===== config.mk =====
export PLATFORM = ihp-sg13g2
export DESIGN_NAME = i2s_p2s
export DESIGN_NICKNAME = d
export VERILOG_FILES = /design/src/rtl/i2s_pkg.sv /design/src/rtl/i2s_clkgen.sv /design/src/rtl/i2s_p2s.sv
export SDC_FILE = /design/constraint.sdc
export NUM_CORES = 1
export LEC_CHECK = 0
export BUFFER_PORTS_ARGS = -buffer_cell sg13g2_buf_2
export CORE_ASPECT_RATIO = 1.4
export CORE_UTILIZATION = 52
export CTS_CLUSTER_DIAMETER = 120
export DETAILED_ROUTE_END_ITERATION = 7
export PLACE_DENSITY = 0.77
export REMOVE_ABC_BUFFERS = 1
export SETUP_SLACK_MARGIN = 0.4
export SKIP_LAST_GASP = 1
export SYNTH_ARGS = -nofsm -noshare
export SYNTH_HDL_FRONTEND = slang
export SYNTH_SLANG_ARGS = --single-unit

===== constraint.sdc =====
create_clock -name mclk_i -period 1.99 [get_ports mclk_i]
set_input_delay 0.0995 -clock mclk_i [delete_from_list [all_inputs] [get_ports mclk_i]]
set_output_delay 0.0995 -clock mclk_i [all_outputs]
set_load 0.02 [all_outputs]

===== src/rtl/i2s_pkg.sv =====
// rtl/i2s_pkg.sv - shared constants, types and slot helper for the I2S master blocks
package i2s_pkg;

  localparam int unsigned SCLK_DIV   = 4;
  localparam int unsigned SLOT_BITS  = 32;
  localparam int unsigned FRAME_BITS = 64;
  localparam int unsigned LR_DIV     = 256;

  localparam int unsigned CNT_W    = $clog2(LR_DIV);
  localparam int unsigned SCLK_BIT = $clog2(SCLK_DIV) - 1;
  localparam int unsigned LR_BIT   = $clog2(LR_DIV) - 1;

  typedef logic [SLOT_BITS-1:0]  slot_t;
  typedef logic [FRAME_BITS-1:0] frame_t;

  typedef struct packed {
    slot_t l;
    slot_t r;
    logic  full;
  } hold_t;

  // Moves a right-aligned sample of 'bits' width to the top of its slot, zero below.
  function automatic slot_t pad_slot(input slot_t sample, input int unsigned bits);
    return sample << (SLOT_BITS - bits);
  endfunction

endpackage


===== src/rtl/i2s_clkgen.sv =====
// rtl/i2s_clkgen.sv - MCLK divider producing SCLK, LRCLK and frame/bit strobes
// Strobes are high during the last MCLK of a frame / bit period, so the next edge acts on them.
module i2s_clkgen
  import i2s_pkg::*;
(
  input  logic clk_i,
  input  logic rst_i,
  output logic sclk_o,
  output logic lrclk_o,
  output logic frame_tick_o,
  output logic bit_tick_o
);

  logic [CNT_W-1:0] cnt_q, cnt_d;
  logic             sclk_q, sclk_d;
  logic             lrclk_q, lrclk_d;
  logic             frame_tick_q, frame_tick_d;
  logic             bit_tick_q, bit_tick_d;

  always_comb begin
    cnt_d        = cnt_q + CNT_W'(1);
    sclk_d       = cnt_d[SCLK_BIT];
    lrclk_d      = cnt_d[LR_BIT];
    frame_tick_d = (cnt_d == '1);
    bit_tick_d   = (cnt_d[SCLK_BIT:0] == '1);
  end

  always_ff @(posedge clk_i or posedge rst_i) begin
    if (rst_i) begin
      cnt_q        <= '0;
      sclk_q       <= 1'b0;
      lrclk_q      <= 1'b0;
      frame_tick_q <= 1'b0;
      bit_tick_q   <= 1'b0;
    end else begin
      cnt_q        <= cnt_d;
      sclk_q       <= sclk_d;
      lrclk_q      <= lrclk_d;
      frame_tick_q <= frame_tick_d;
      bit_tick_q   <= bit_tick_d;
    end
  end

  assign sclk_o       = sclk_q;
  assign lrclk_o      = lrclk_q;
  assign frame_tick_o = frame_tick_q;
  assign bit_tick_o   = bit_tick_q;

endmodule


===== src/rtl/i2s_p2s.sv =====
// rtl/i2s_p2s.sv - I2S master transmitter: one-deep sample holding register, Philips framing
// The frame register shifts left each bit; its MSB after 63 shifts is the old LSB, giving the one-bit delay.
module i2s_p2s
  import i2s_pkg::*;
#(
  parameter int unsigned BIT_NUM = 16
) (
  input  logic               mclk_i,
  input  logic               rst_i,
  input  logic [BIT_NUM-1:0] data_l_i,
  input  logic [BIT_NUM-1:0] data_r_i,
  input  logic               data_valid_i,
  output logic               data_ready_o,
  input  logic               mute_i,
  output logic               sclk_o,
  output logic               lrclk_o,
  output logic               sdata_o,
  output logic               underrun_o
);

  logic   frame_tick;
  logic   bit_tick;
  logic   accept;

  hold_t  hold_q, hold_d;
  frame_t frame_q, frame_d;
  logic   sdata_q, sdata_d;
  logic   ready_q, ready_d;
  logic   underrun_q, underrun_d;

  i2s_clkgen u_clkgen (
    .clk_i        (mclk_i),
    .rst_i        (rst_i),
    .sclk_o       (sclk_o),
    .lrclk_o      (lrclk_o),
    .frame_tick_o (frame_tick),
    .bit_tick_o   (bit_tick)
  );

  assign accept = data_valid_i && ready_q;

  always_comb begin
    hold_d     = hold_q;
    frame_d    = frame_q;
    sdata_d    = sdata_q;
    underrun_d = 1'b0;

    if (bit_tick) begin
      sdata_d = frame_q[FRAME_BITS-1];
      frame_d = {frame_q[FRAME_BITS-2:0], 1'b0};
    end

    // A held pair is consumed at the boundary even when the frame is muted.
    if (frame_tick) begin
      frame_d     = (mute_i || !hold_q.full) ? '0 : {hold_q.l, hold_q.r};
      hold_d.full = 1'b0;
      underrun_d  = !hold_q.full;
    end

    if (accept) begin
      hold_d.l    = pad_slot(slot_t'(data_l_i), BIT_NUM);
      hold_d.r    = pad_slot(slot_t'(data_r_i), BIT_NUM);
      hold_d.full = 1'b1;
    end

    ready_d = !hold_d.full;
  end

  always_ff @(posedge mclk_i or posedge rst_i) begin
    if (rst_i) begin
      hold_q     <= '0;
      frame_q    <= '0;
      sdata_q    <= 1'b0;
      ready_q    <= 1'b0;
      underrun_q <= 1'b0;
    end else begin
      hold_q     <= hold_d;
      frame_q    <= frame_d;
      sdata_q    <= sdata_d;
      ready_q    <= ready_d;
      underrun_q <= underrun_d;
    end
  end

  assign data_ready_o = ready_q;
  assign sdata_o      = sdata_q;
  assign underrun_o   = underrun_q;

endmodule


==> results of run 1 <==
[worst register-to-register path, stage delays in order (launching register included)]
cell and delay [ns]:
dfrbpq_1 0.26, buf_1 0.23, buf_1 0.27, mux2_1 0.24, nand2_1 0.05, o21ai_1 0.05
[area by class of cell]
| class | instances | area, µm² |
|---|---|---|
| clock buffers | 17 | 749 |
| repair buffers | 110 | 1160 |
| clock inverters | 2 | 10.9 |
| multi-input cells | 198 | 2300 |
| fillers | 641 | 5050 |
| inverters | 39 | 227 |
| flip-flops and latches | 94 | 4600 |
[synth_stat cells]
cell type	count
dfrbpq_1	94
mux2_1	64
nand2_1	64
inv_1	37
o21ai_1	33
a21oi_1	16
buf_8	10
buf_1	4
buf_4	4
xnor2_1	4
nand3_1	3
nor2_1	3
xor2_1	3
nand2_2	2
nand4_1	2
nor3_1	2
buf_2	1
inv_2	1
inv_8	1
nand3b_1	1
nor2b_1	1
[logic make-up (layout without fill, tap and decap cells)]
logic type	Yosys count	in the layout	synth area share
DFF	94	94	0.617
and+or+nand+nor	78	78	0.0799
muxes	64	64	0.155
buffers and inverters	58	168	0.0748
AOI/OAI and AO/OA	49	49	0.0595
xor gates and xnor gates	7	7	0.0136
[path summary, 6_finish.rpt]
check | endpoint | start | slack (ns)
worst max-delay path | frame_q[62] | u_clkgen.bit_tick_o | 0.77
worst max register to register | frame_q[62] | u_clkgen.bit_tick_o | 0.77
min in group asynchronous | frame_q[37] | rst_i | 0.14
worst min register to register | underrun_o | hold_q[0] | 0.27
worst min-delay path | hold_q[32] | data_r_i[15] | 0.02
max in group asynchronous | frame_q[63] | rst_i | 1.21
[timing repair]
| item | in CTS | in global routing |
|---|---|---|
| hold buffers | 29 | 2 |
| setup buffers | 0 | 0 |
| endpoints found under the setup margin | 0 | 0 |
| endpoints found under the hold margin | 29 | 2 |
[routing by layer]
layer,share of wire,track usage,wire length (µm),up-vias
Metal4,0.016,0,171,0
Metal2,0.60,0.181,6490,1169
Metal3,0.38,0.0960,4170,32
Metal1,-,-,-,1448
Metal5,0,0,0,-
[state kept, by name (all words and copies together) (netlist names)]
signal	cells
u_clkgen.bit_tick_o	1
underrun_o	1
sdata_o	1
frame_q	48
u_clkgen.cnt_q	8
u_clkgen.frame_tick_o	1
hold_q	33
data_ready_o	1
[power by group through the flow]
stage | Sequential (mW) | Combinational, mW | Clock (mW)
2_1_floorplan | 2.51 | 0.0178 | 0
3_3_place_gp | 2.51 | 0.0527 | 0
3_5_place_dp | 2.51 | 0.0543 | 0
4_1_cts | 2.48 | 0.0890 | 1.77
5_1_grt | 2.48 | 0.0985 | 1.82
6_report | 2.48 | 0.0907 | 1.74
==> impl_metrics.yaml, run 1 <==
detailed_routing:
  routed_wl_mm: 10.8
  wl_per_cell_um: 23.5
  drt_pass1_iterations: 4
  vias: 2649
  drc: 0
  ant_nets: 0
  via_per_inst: 5.76
  drt_iter0_markers: 105
finish:
  n_antenna_cell: 0
  syn_to_final_growth_pct: 21.2
  final_cell_mix: "94 x dfrbpq_1, 64 x nand2_1, 64 x mux2_1, 42 x buf_2, 39 x inv_1"
  drive_above_1_share: 0.137
  final_common_cell: "dfrbpq_1"
  final_util: 0.642
  layout.cells.non_filler: 460
  stdcell_area_mm2: 0.00905
  fin_nets: 496
sta:
  fmax_ghz: 0.823
  drv_fanout: 1
  fin_worst_hold_slack_ns: 0.0152
  max-slew-margin-rel: 0.880
  rsz0062_at_grt: "no"
  fin_skew_ns: 0.00648
  finalMaxSlewViolations: 0
  min_period_ns: 1.22
  worst_pin_slew_ns: 0.300
  finalCritPeriodShare: 0.611
  setup_viol: 0
  timing.final.ws_setup_ns: 0.774
  tns_ns: 0
  hold_viol: 0
hold_path:
  min_path_type: "in -> reg"
  min_path_cells: 2
yosys:
  synth.area.top_cells: "dfrbpq_1 62%, mux2_1 16%, nand2_1 6.2%"
  ys_ff_latch: 94
  synthesis.area_mm2: 0.00747
  synthDistinctLibCells: 21
  synth_top_area_share: 0.617
  syn_inst: 350
  syn_avg_cell_area_um2: 21.3
  yosysSeqAreaShare: 0.617
  yosys_warnings: 1
  yosys.area.top_type: "dfrbpq_1"
floorplan:
  io_pins: 41
  tapCellCount: 0
  dieArea_mm2: 0.0241
  die_width_um: 136
  fp-row-count: 37
  core-area_mm2: 0.0141
  die_h_um: 177
  initial_core_util: 0.530
setup_path:
  endpoint_kind: "flip-flop"
  critical_path.cell_chain: "buf_1 > buf_1 > mux2_1 > nand2_1 > o21ai_1"
  crit_slowest_cell: "buf_1"
  start_kind: "flip-flop"
  path_class: "reg -> reg"
  critical_path_buf_inv_count: 2
  cp_max_fo: 8
  cp_common_cell: "buf_1"
  slowest_delay_ns: 0.27
  crit_cells: 5
  reg2reg_depth: 5
  path_delay_family: "buffers and inverters"
  arrival_ns: 1.39
  crit_required_ns: 2.16
power_and_ir_drop:
  p_clk_frac: 0.403
  pwr-share-comb: 0.021
  power_switching_share: 0.132
  p_sw_mw: 0.569
  power_mw: 4.31
  pwr-share-seq: 0.576
  power.internal_mw: 3.74
  p_leak_nw: 392
  ir_drop_mv: 3.76
  power_density_mw_per_mm2: 476
placement:
  post_dp_cell_area_mm2: 0.00779
  place_congestion: 0.478
  pre_cts_ws_ns: 0.805
  numPortBuffers: 40
  place_inst: 410
  place_hpwl_mm: 7.77
cts:
  clk_pin_slew_ns: 0.03
  cts_buffers: 17
  cts_root_buf: "buf_8"
  cts_resized: 0
  cts.sink_count: 94
  cts.path.max_buffers: 2
  insertion_delay_ns: 0.30
  h-tree-depth: 4
  cts_tree: "done"
global_routing:
  grt_pass1_wl_mm: 17.8
  first_global_vias: 2874
  antenna_found_initial: 0
  grt_overflow: 0
  grt_use_total: 0.0671
  grt_max_degree: 17
flow_run:
  cap_violations: 0
run_status:
  violations: "fanout limit"
  status: "finished with violations"
Note: power is estimated with default switching activity, not from simulation.
==> inputs of run 2 (changes only) <==
Settings changed: ABC_AREA set to 1, CORE_UTILIZATION 52 to 57, PLACE_DENSITY 0.77 to 0.81.
Clock period 1.99 ns to 1.2 ns, I/O delays scaled along.
==> impl_metrics.yaml, run 2 <==
yosys:
  yosys_warnings: 1
  yosysMostFrequentCell: "dfrbpq_1"
  synthesis.area_mm2: 0.00709
  yosysSeqAreaShare: 0.650
  syn_avg_cell_area_um2: 20.4
  ys_ff_latch: 94
  synthDistinctLibCells: 23
  synth_top_area_share: 0.650
  syn_inst: 347
  synth_flop_cell: "dfrbpq_1"
  yosys.area.top_type: "dfrbpq_1"
  synthTopCellsByCount: "94 x dfrbpq_1, 35 x a21oi_1, 34 x nand2_1"
  synth.area.top_cells: "dfrbpq_1 65%, mux2_1 7.9%, a21oi_1 4.5%"
placement:
  numPortBuffers: 40
  pre_cts_ws_ns: 0.00198
  place_congestion: 0.478
  post_dp_cell_area_mm2: 0.00776
  place_hpwl_mm: 8.38
sta:
  hold_viol: 0
  min_period_ns: 0.949
  setup_viol: 0
  fmax_ghz: 1.05
  tns_ns: 0
  finalCritPeriodShare: 0.791
  finalMaxSlewViolations: 0
  max-slew-margin-rel: 0.909
  timing.final.ws_setup_ns: 0.251
  worst_pin_slew_ns: 0.228
  fin_skew_ns: 0.00584
  drv_fanout: 1
  rsz0062_at_grt: "yes"
global_routing:
  globalRoutemetal4Util: 0.00417
  grt_pass1_wl_mm: 21.3
  grtUsagemetal2: 0.253
  grt_use_total: 0.0895
  grt-busiest-layer: "Metal2"
  antenna_found_initial: 0
  grt_max_degree: 17
  use_metal3: 0.114
  grt_overflow: 0
  first_global_vias: 3194
detailed_routing:
  drc: 0
  drt_pass1_iterations: 5
  vias: 3361
  routed_wl_mm: 15.7
  ant_nets: 0
  wl_per_cell_um: 30.7
  via_per_inst: 6.58
  drt_iter0_markers: 295
hold_path:
  min_path_type: "in -> reg"
power_and_ir_drop:
  power_mw: 7.01
  power_density_mw_per_mm2: 734
  ir_drop_mv: 6.63
  p_leak_nw: 260
setup_path:
  crit_slowest_cell: "dfrbpq_2"
  reg2reg_depth: 6
  crit_cells: 6
  endpoint_kind: "flip-flop"
  path_class: "reg -> reg"
  critical_path.cell_chain: "buf_1 > buf_1 > buf_2 > o21ai_1 > nand2_1 > nand2_1"
  slowest_delay_ns: 0.21
  crit_required_ns: 1.43
  crit_start: "u_clkgen.frame_tick_o"
  cp-endpoint: "frame_q[49]"
  r2r_start: "u_clkgen.frame_tick_o"
  arrival_ns: 1.17
  cp_max_fo: 6
  reg2reg_to: "frame_q[49]"
  critical_path_buf_inv_count: 3
  start_kind: "flip-flop"
  path_delay_family: "buffers and inverters"
  r2r_slack_ns: 0.25
cts:
  cts_tree: "done"
  cts_buffers: 17
  cts.path.max_buffers: 2
  cts.sink_count: 94
  h-tree-depth: 4
  clk_pin_slew_ns: 0.04
  cts_root_buf: "buf_4"
  insertion_delay_ns: 0.34
finish:
  regMostFlops: "frame_q"
  fillers: 368
  stdcell_area_mm2: 0.00955
  final_util: 0.794
  final_cell_mix: "87 x dfrbpq_1, 58 x buf_2, 46 x buf_1, 38 x buf_8"
  largestRegisters: "frame_q (48), hold_q (33), u_clkgen.cnt_q (8)"
  fin_nets: 547
  drive_above_1_share: 0.292
  final_common_cell: "dfrbpq_1"
  n_antenna_cell: 0
  syn_to_final_growth_pct: 34.6
  largest_reg_flops: 48
floorplan:
  tapCellCount: 0
  io_pins: 41
  die_width_um: 129
  initial_core_util: 0.589
  die_h_um: 167
  dieArea_mm2: 0.0216
  fp-row-count: 34
  core-area_mm2: 0.0120
flow_run:
  cap_violations: 0
run_status:
  status: "finished with violations"
  violations: "fanout limit"
run 2: cell count changes after synthesis, moves of 8 or more:
| cell | delta |
|---|---|
| a21o_1 | +8 |
| mux2_1 | -33 |
| nor2_1 | +17 |
| a21oi_1 | +19 |
| buf_2 | +11 |
| buf_8 | -9 |
| o21ai_1 | -23 |
| a22oi_1 | +27 |
| nand2_1 | -30 |
run 2: stage by stage:
stage | hold slack, ns | std cells
after floorplan | 0.174 | 326
final | 0.0725 | 511
after detailed placement | 0.241 | 423
after global placement | 0.237 | 421
after global routing | 0.0484 | 511
after CTS | 0.0720 | 500
run 2: cells by family (layout without fill, tap and decap cells):
family,Yosys count,after routing,share of synthesized area
AO/OA/AOI/OAI,80,80,0.113
XOR/XNOR,3,3,0.00614
buffers and inverters,54,218,0.0545
flip-flops,94,94,0.650
multiplexers,31,31,0.0793
AND/OR/NAND/NOR,85,85,0.0973
run 2: power breakdown:
group          total, mW  internal (mW)  switching, mW
logic              0.440          0.297          0.143
clock network       1.77           1.01          0.755
registers           4.80           4.63          0.177
run 2: tightest hold or removal path, stage by stage:
cell     delay, ns
buf_2         0.06
nand2_2       0.04
buf_8         0.09
mux2_1        0.10
run 2: how the worst min path moves through the flow:
stage | start | endpoint | slack, ns | cells after the start
2_1_floorplan | data_r_i[0] | hold_q[17] | 0.17 | 2
3_3_place_gp | data_r_i[0] | hold_q[17] | 0.24 | 3
3_5_place_dp | data_r_i[0] | hold_q[17] | 0.24 | 3
4_1_cts | data_valid_i | hold_q[49] | 0.07 | 4
5_1_grt | data_valid_i | hold_q[49] | 0.05 | 4
6_report | data_valid_i | hold_q[49] | 0.07 | 4
run 2: per-layer routing:
layer	share of wire	wire, µm	vias to the layer above
Metal4	0.087	1370	0
Metal1	-	-	1590
Metal2	0.58	9130	1576
Metal5	0	0	-
Metal3	0.33	5180	195
run 2: repair_timing:
action / CTS / global route
gates resized for setup: 38 / 64
setup buffers: 26 / 11
pin swaps: 12 / 15
hold buffers: 32 / 0
endpoints found under the setup margin: 81 / 69
endpoints found under the hold margin: 32 / 0
run 2: final cells by class:
class | count | area (µm²) | area share
repair buffers | 166 | 2110 | 0.221
multi-input cells | 199 | 2230 | 0.233
clock inverters | 2 | 10.9 | 0.00114
clock buffers | 17 | 392 | 0.0411
inverters | 33 | 189 | 0.0198
flip-flops and latches | 94 | 4620 | 0.484
==> inputs of run 3 (changes only) <==
Settings changed: ABC_AREA 1 to 0, CORE_UTILIZATION 57 to 52, PLACE_DENSITY 0.81 to 0.77.
Clock period 1.2 ns to 0.85 ns, I/O delays scaled along.
==> impl_metrics.yaml, run 3 (synthesis results as in run 1) <==
detailed_routing:
  ant_nets: 0
  drt_iter0_markers: 145
  drc: 0
  drt_pass1_iterations: 4
  via_per_inst: 5.84
  wl_per_cell_um: 27.2
  routed_wl_mm: 13.5
  vias: 2906
placement:
  place_inst: 418
  place_hpwl_mm: 8.35
  numPortBuffers: 40
  place_congestion: 0.478
setup_path:
  critical_path.cell_chain: "buf_1 > buf_8 > inv_8 > buf_2 > nand2_1 > o21ai_1"
  crit_required_ns: 1.02
  slowest_delay_ns: 0.19
  arrival_ns: 0.96
  path_class: "reg -> reg"
  start_kind: "flip-flop"
  reg2reg_depth: 6
  cp_max_fo: 8
  crit_slowest_cell: "dfrbpq_2"
  endpoint_kind: "flip-flop"
global_routing:
  first_global_vias: 3075
  antenna_found_initial: 0
  grt_max_degree: 17
  grt_use_total: 0.0770
  grt_overflow: 0
  grt_pass1_wl_mm: 20.4
cts:
  cts_buffers: 17
  cts.path.max_buffers: 2
  cts_root_buf: "buf_8"
  cts_tree: "done"
  cts.sink_count: 94
  clk_pin_slew_ns: 0.03
  h-tree-depth: 4
  insertion_delay_ns: 0.30
floorplan:
  dieArea_mm2: 0.0241
  initial_core_util: 0.530
  fp-row-count: 37
  die_width_um: 136
  io_pins: 41
  die_h_um: 177
  core-area_mm2: 0.0141
  tapCellCount: 0
finish:
  fin_nets: 534
  largest_reg_flops: 48
  fillers: 516
  multi_input_comb_area_mm2: 0.00245
  final_common_cell: "dfrbpq_1"
  final_cell_mix: "83 x dfrbpq_1, 64 x mux2_1, 55 x buf_2, 40 x nand2_1, 39 x inv_1"
  regArea_mm2: 0.00462
  layout.cells.non_filler: 498
  drive_above_1_share: 0.317
  n_antenna_cell: 0
  syn_to_final_growth_pct: 37.8
  regMostFlops: "frame_q"
  largestRegisters: "frame_q (48), hold_q (33), u_clkgen.cnt_q (8)"
power_and_ir_drop:
  power_density_mw_per_mm2: 986
  p_leak_nw: 354
  ir_drop_mv: 8.84
hold_path:
  min_path_cells: 2
  min_path_type: "in -> reg"
flow_run:
  cap_violations: 0
sta:
  drv_fanout: 1
  hold_viol: 0
  fmax_ghz: 1.27
  finalMaxSlewViolations: 0
  max-slew-margin-rel: 0.923
  worst_pin_slew_ns: 0.192
  fin_worst_hold_slack_ns: 0.00635
  rsz0062_at_grt: "yes"
  fin_skew_ns: 0.0122
  min_period_ns: 0.789
  finalCritPeriodShare: 0.929
  setup_viol: 0
run_status:
  status: "finished with violations"
  violations: "fanout limit"
-- run 3: changes by cell type in the layout (fill, tap and decap cells not counted), moves of 14 or more --
cell,change
a21oi_1,-21
a22oi_1,-27
buf_1,-20
buf_16,+22
buf_8,-14
mux2_1,+33
nand2_1,+14
nand2_2,+14
o21ai_1,+23
-- run 3: per-layer routing --
metal | global-route usage | up-vias | wire length, µm
Metal5 | 0 | - | 0
Metal4 | 0.00888 | 0 | 586
Metal3 | 0.101 | 66 | 4730
Metal2 | 0.210 | 1304 | 8220
Metal1 | - | 1536 | -
-- run 3: path summary, 6_finish.rpt --
check | startpoint | end | slack, ns
worst min-delay path | data_r_i[15] | hold_q[32] | 0.006
min in group asynchronous | rst_i | frame_q[24] | 0.14
worst max-delay path | u_clkgen.frame_tick_o | frame_q[59] | 0.06
worst max register to register | u_clkgen.frame_tick_o | frame_q[59] | 0.06
worst min register to register | hold_q[0] | underrun_o | 0.26
max in group asynchronous | rst_i | frame_q[31] | 0.45
-- run 3: stage by stage --
step                      area (µm²)  setup TNS, ns  setup slack, ns  utilization  total power, mW
after detailed placement        8040              0           0.0328        0.571             6.00
after global placement          8040              0           0.0569        0.571             6.00
after global routing           10300       -0.00425         -0.00425        0.730             10.4
final                          10300              0           0.0607        0.730             10.1
after CTS                       9940              0           0.0955        0.705             10.2
after floorplan                 7140        -124.84            -1.02            -             5.92
-- run 3: cell type report --
type	instances	area share
Sequential cell	94	0.449
Timing Repair Buffer	148	0.214
Multi-Input combinational cell	198	0.238
Clock inverter	2	0.00106
Inverter	39	0.0247
Clock buffer	17	0.0728
-- run 3: power by group --
part	total (mW)	internal, mW	switching [mW]
sequential	5.82	5.82	0
clock	4.10	2.82	1.28
combinational	0.226	0.134	0.0916
total	10.1	8.78	1.37
-- run 3: timing repair --
action,4_1_cts,5_1_grt
pin swaps,13,18
setup buffers,19,11
gates resized for setup,62,43
setup endpoints to repair,98,98
hold buffers,31,0
hold endpoints to repair,32,0
-- run 3: critical path: cells and delay by family, from the launching register on --
kind,cells,cell delay [ns]
AO/OA/AOI/OAI,1,0.05
buffers and inverters,4,0.33
flip-flops,1,0.19
AND/OR/NAND/NOR,1,0.10
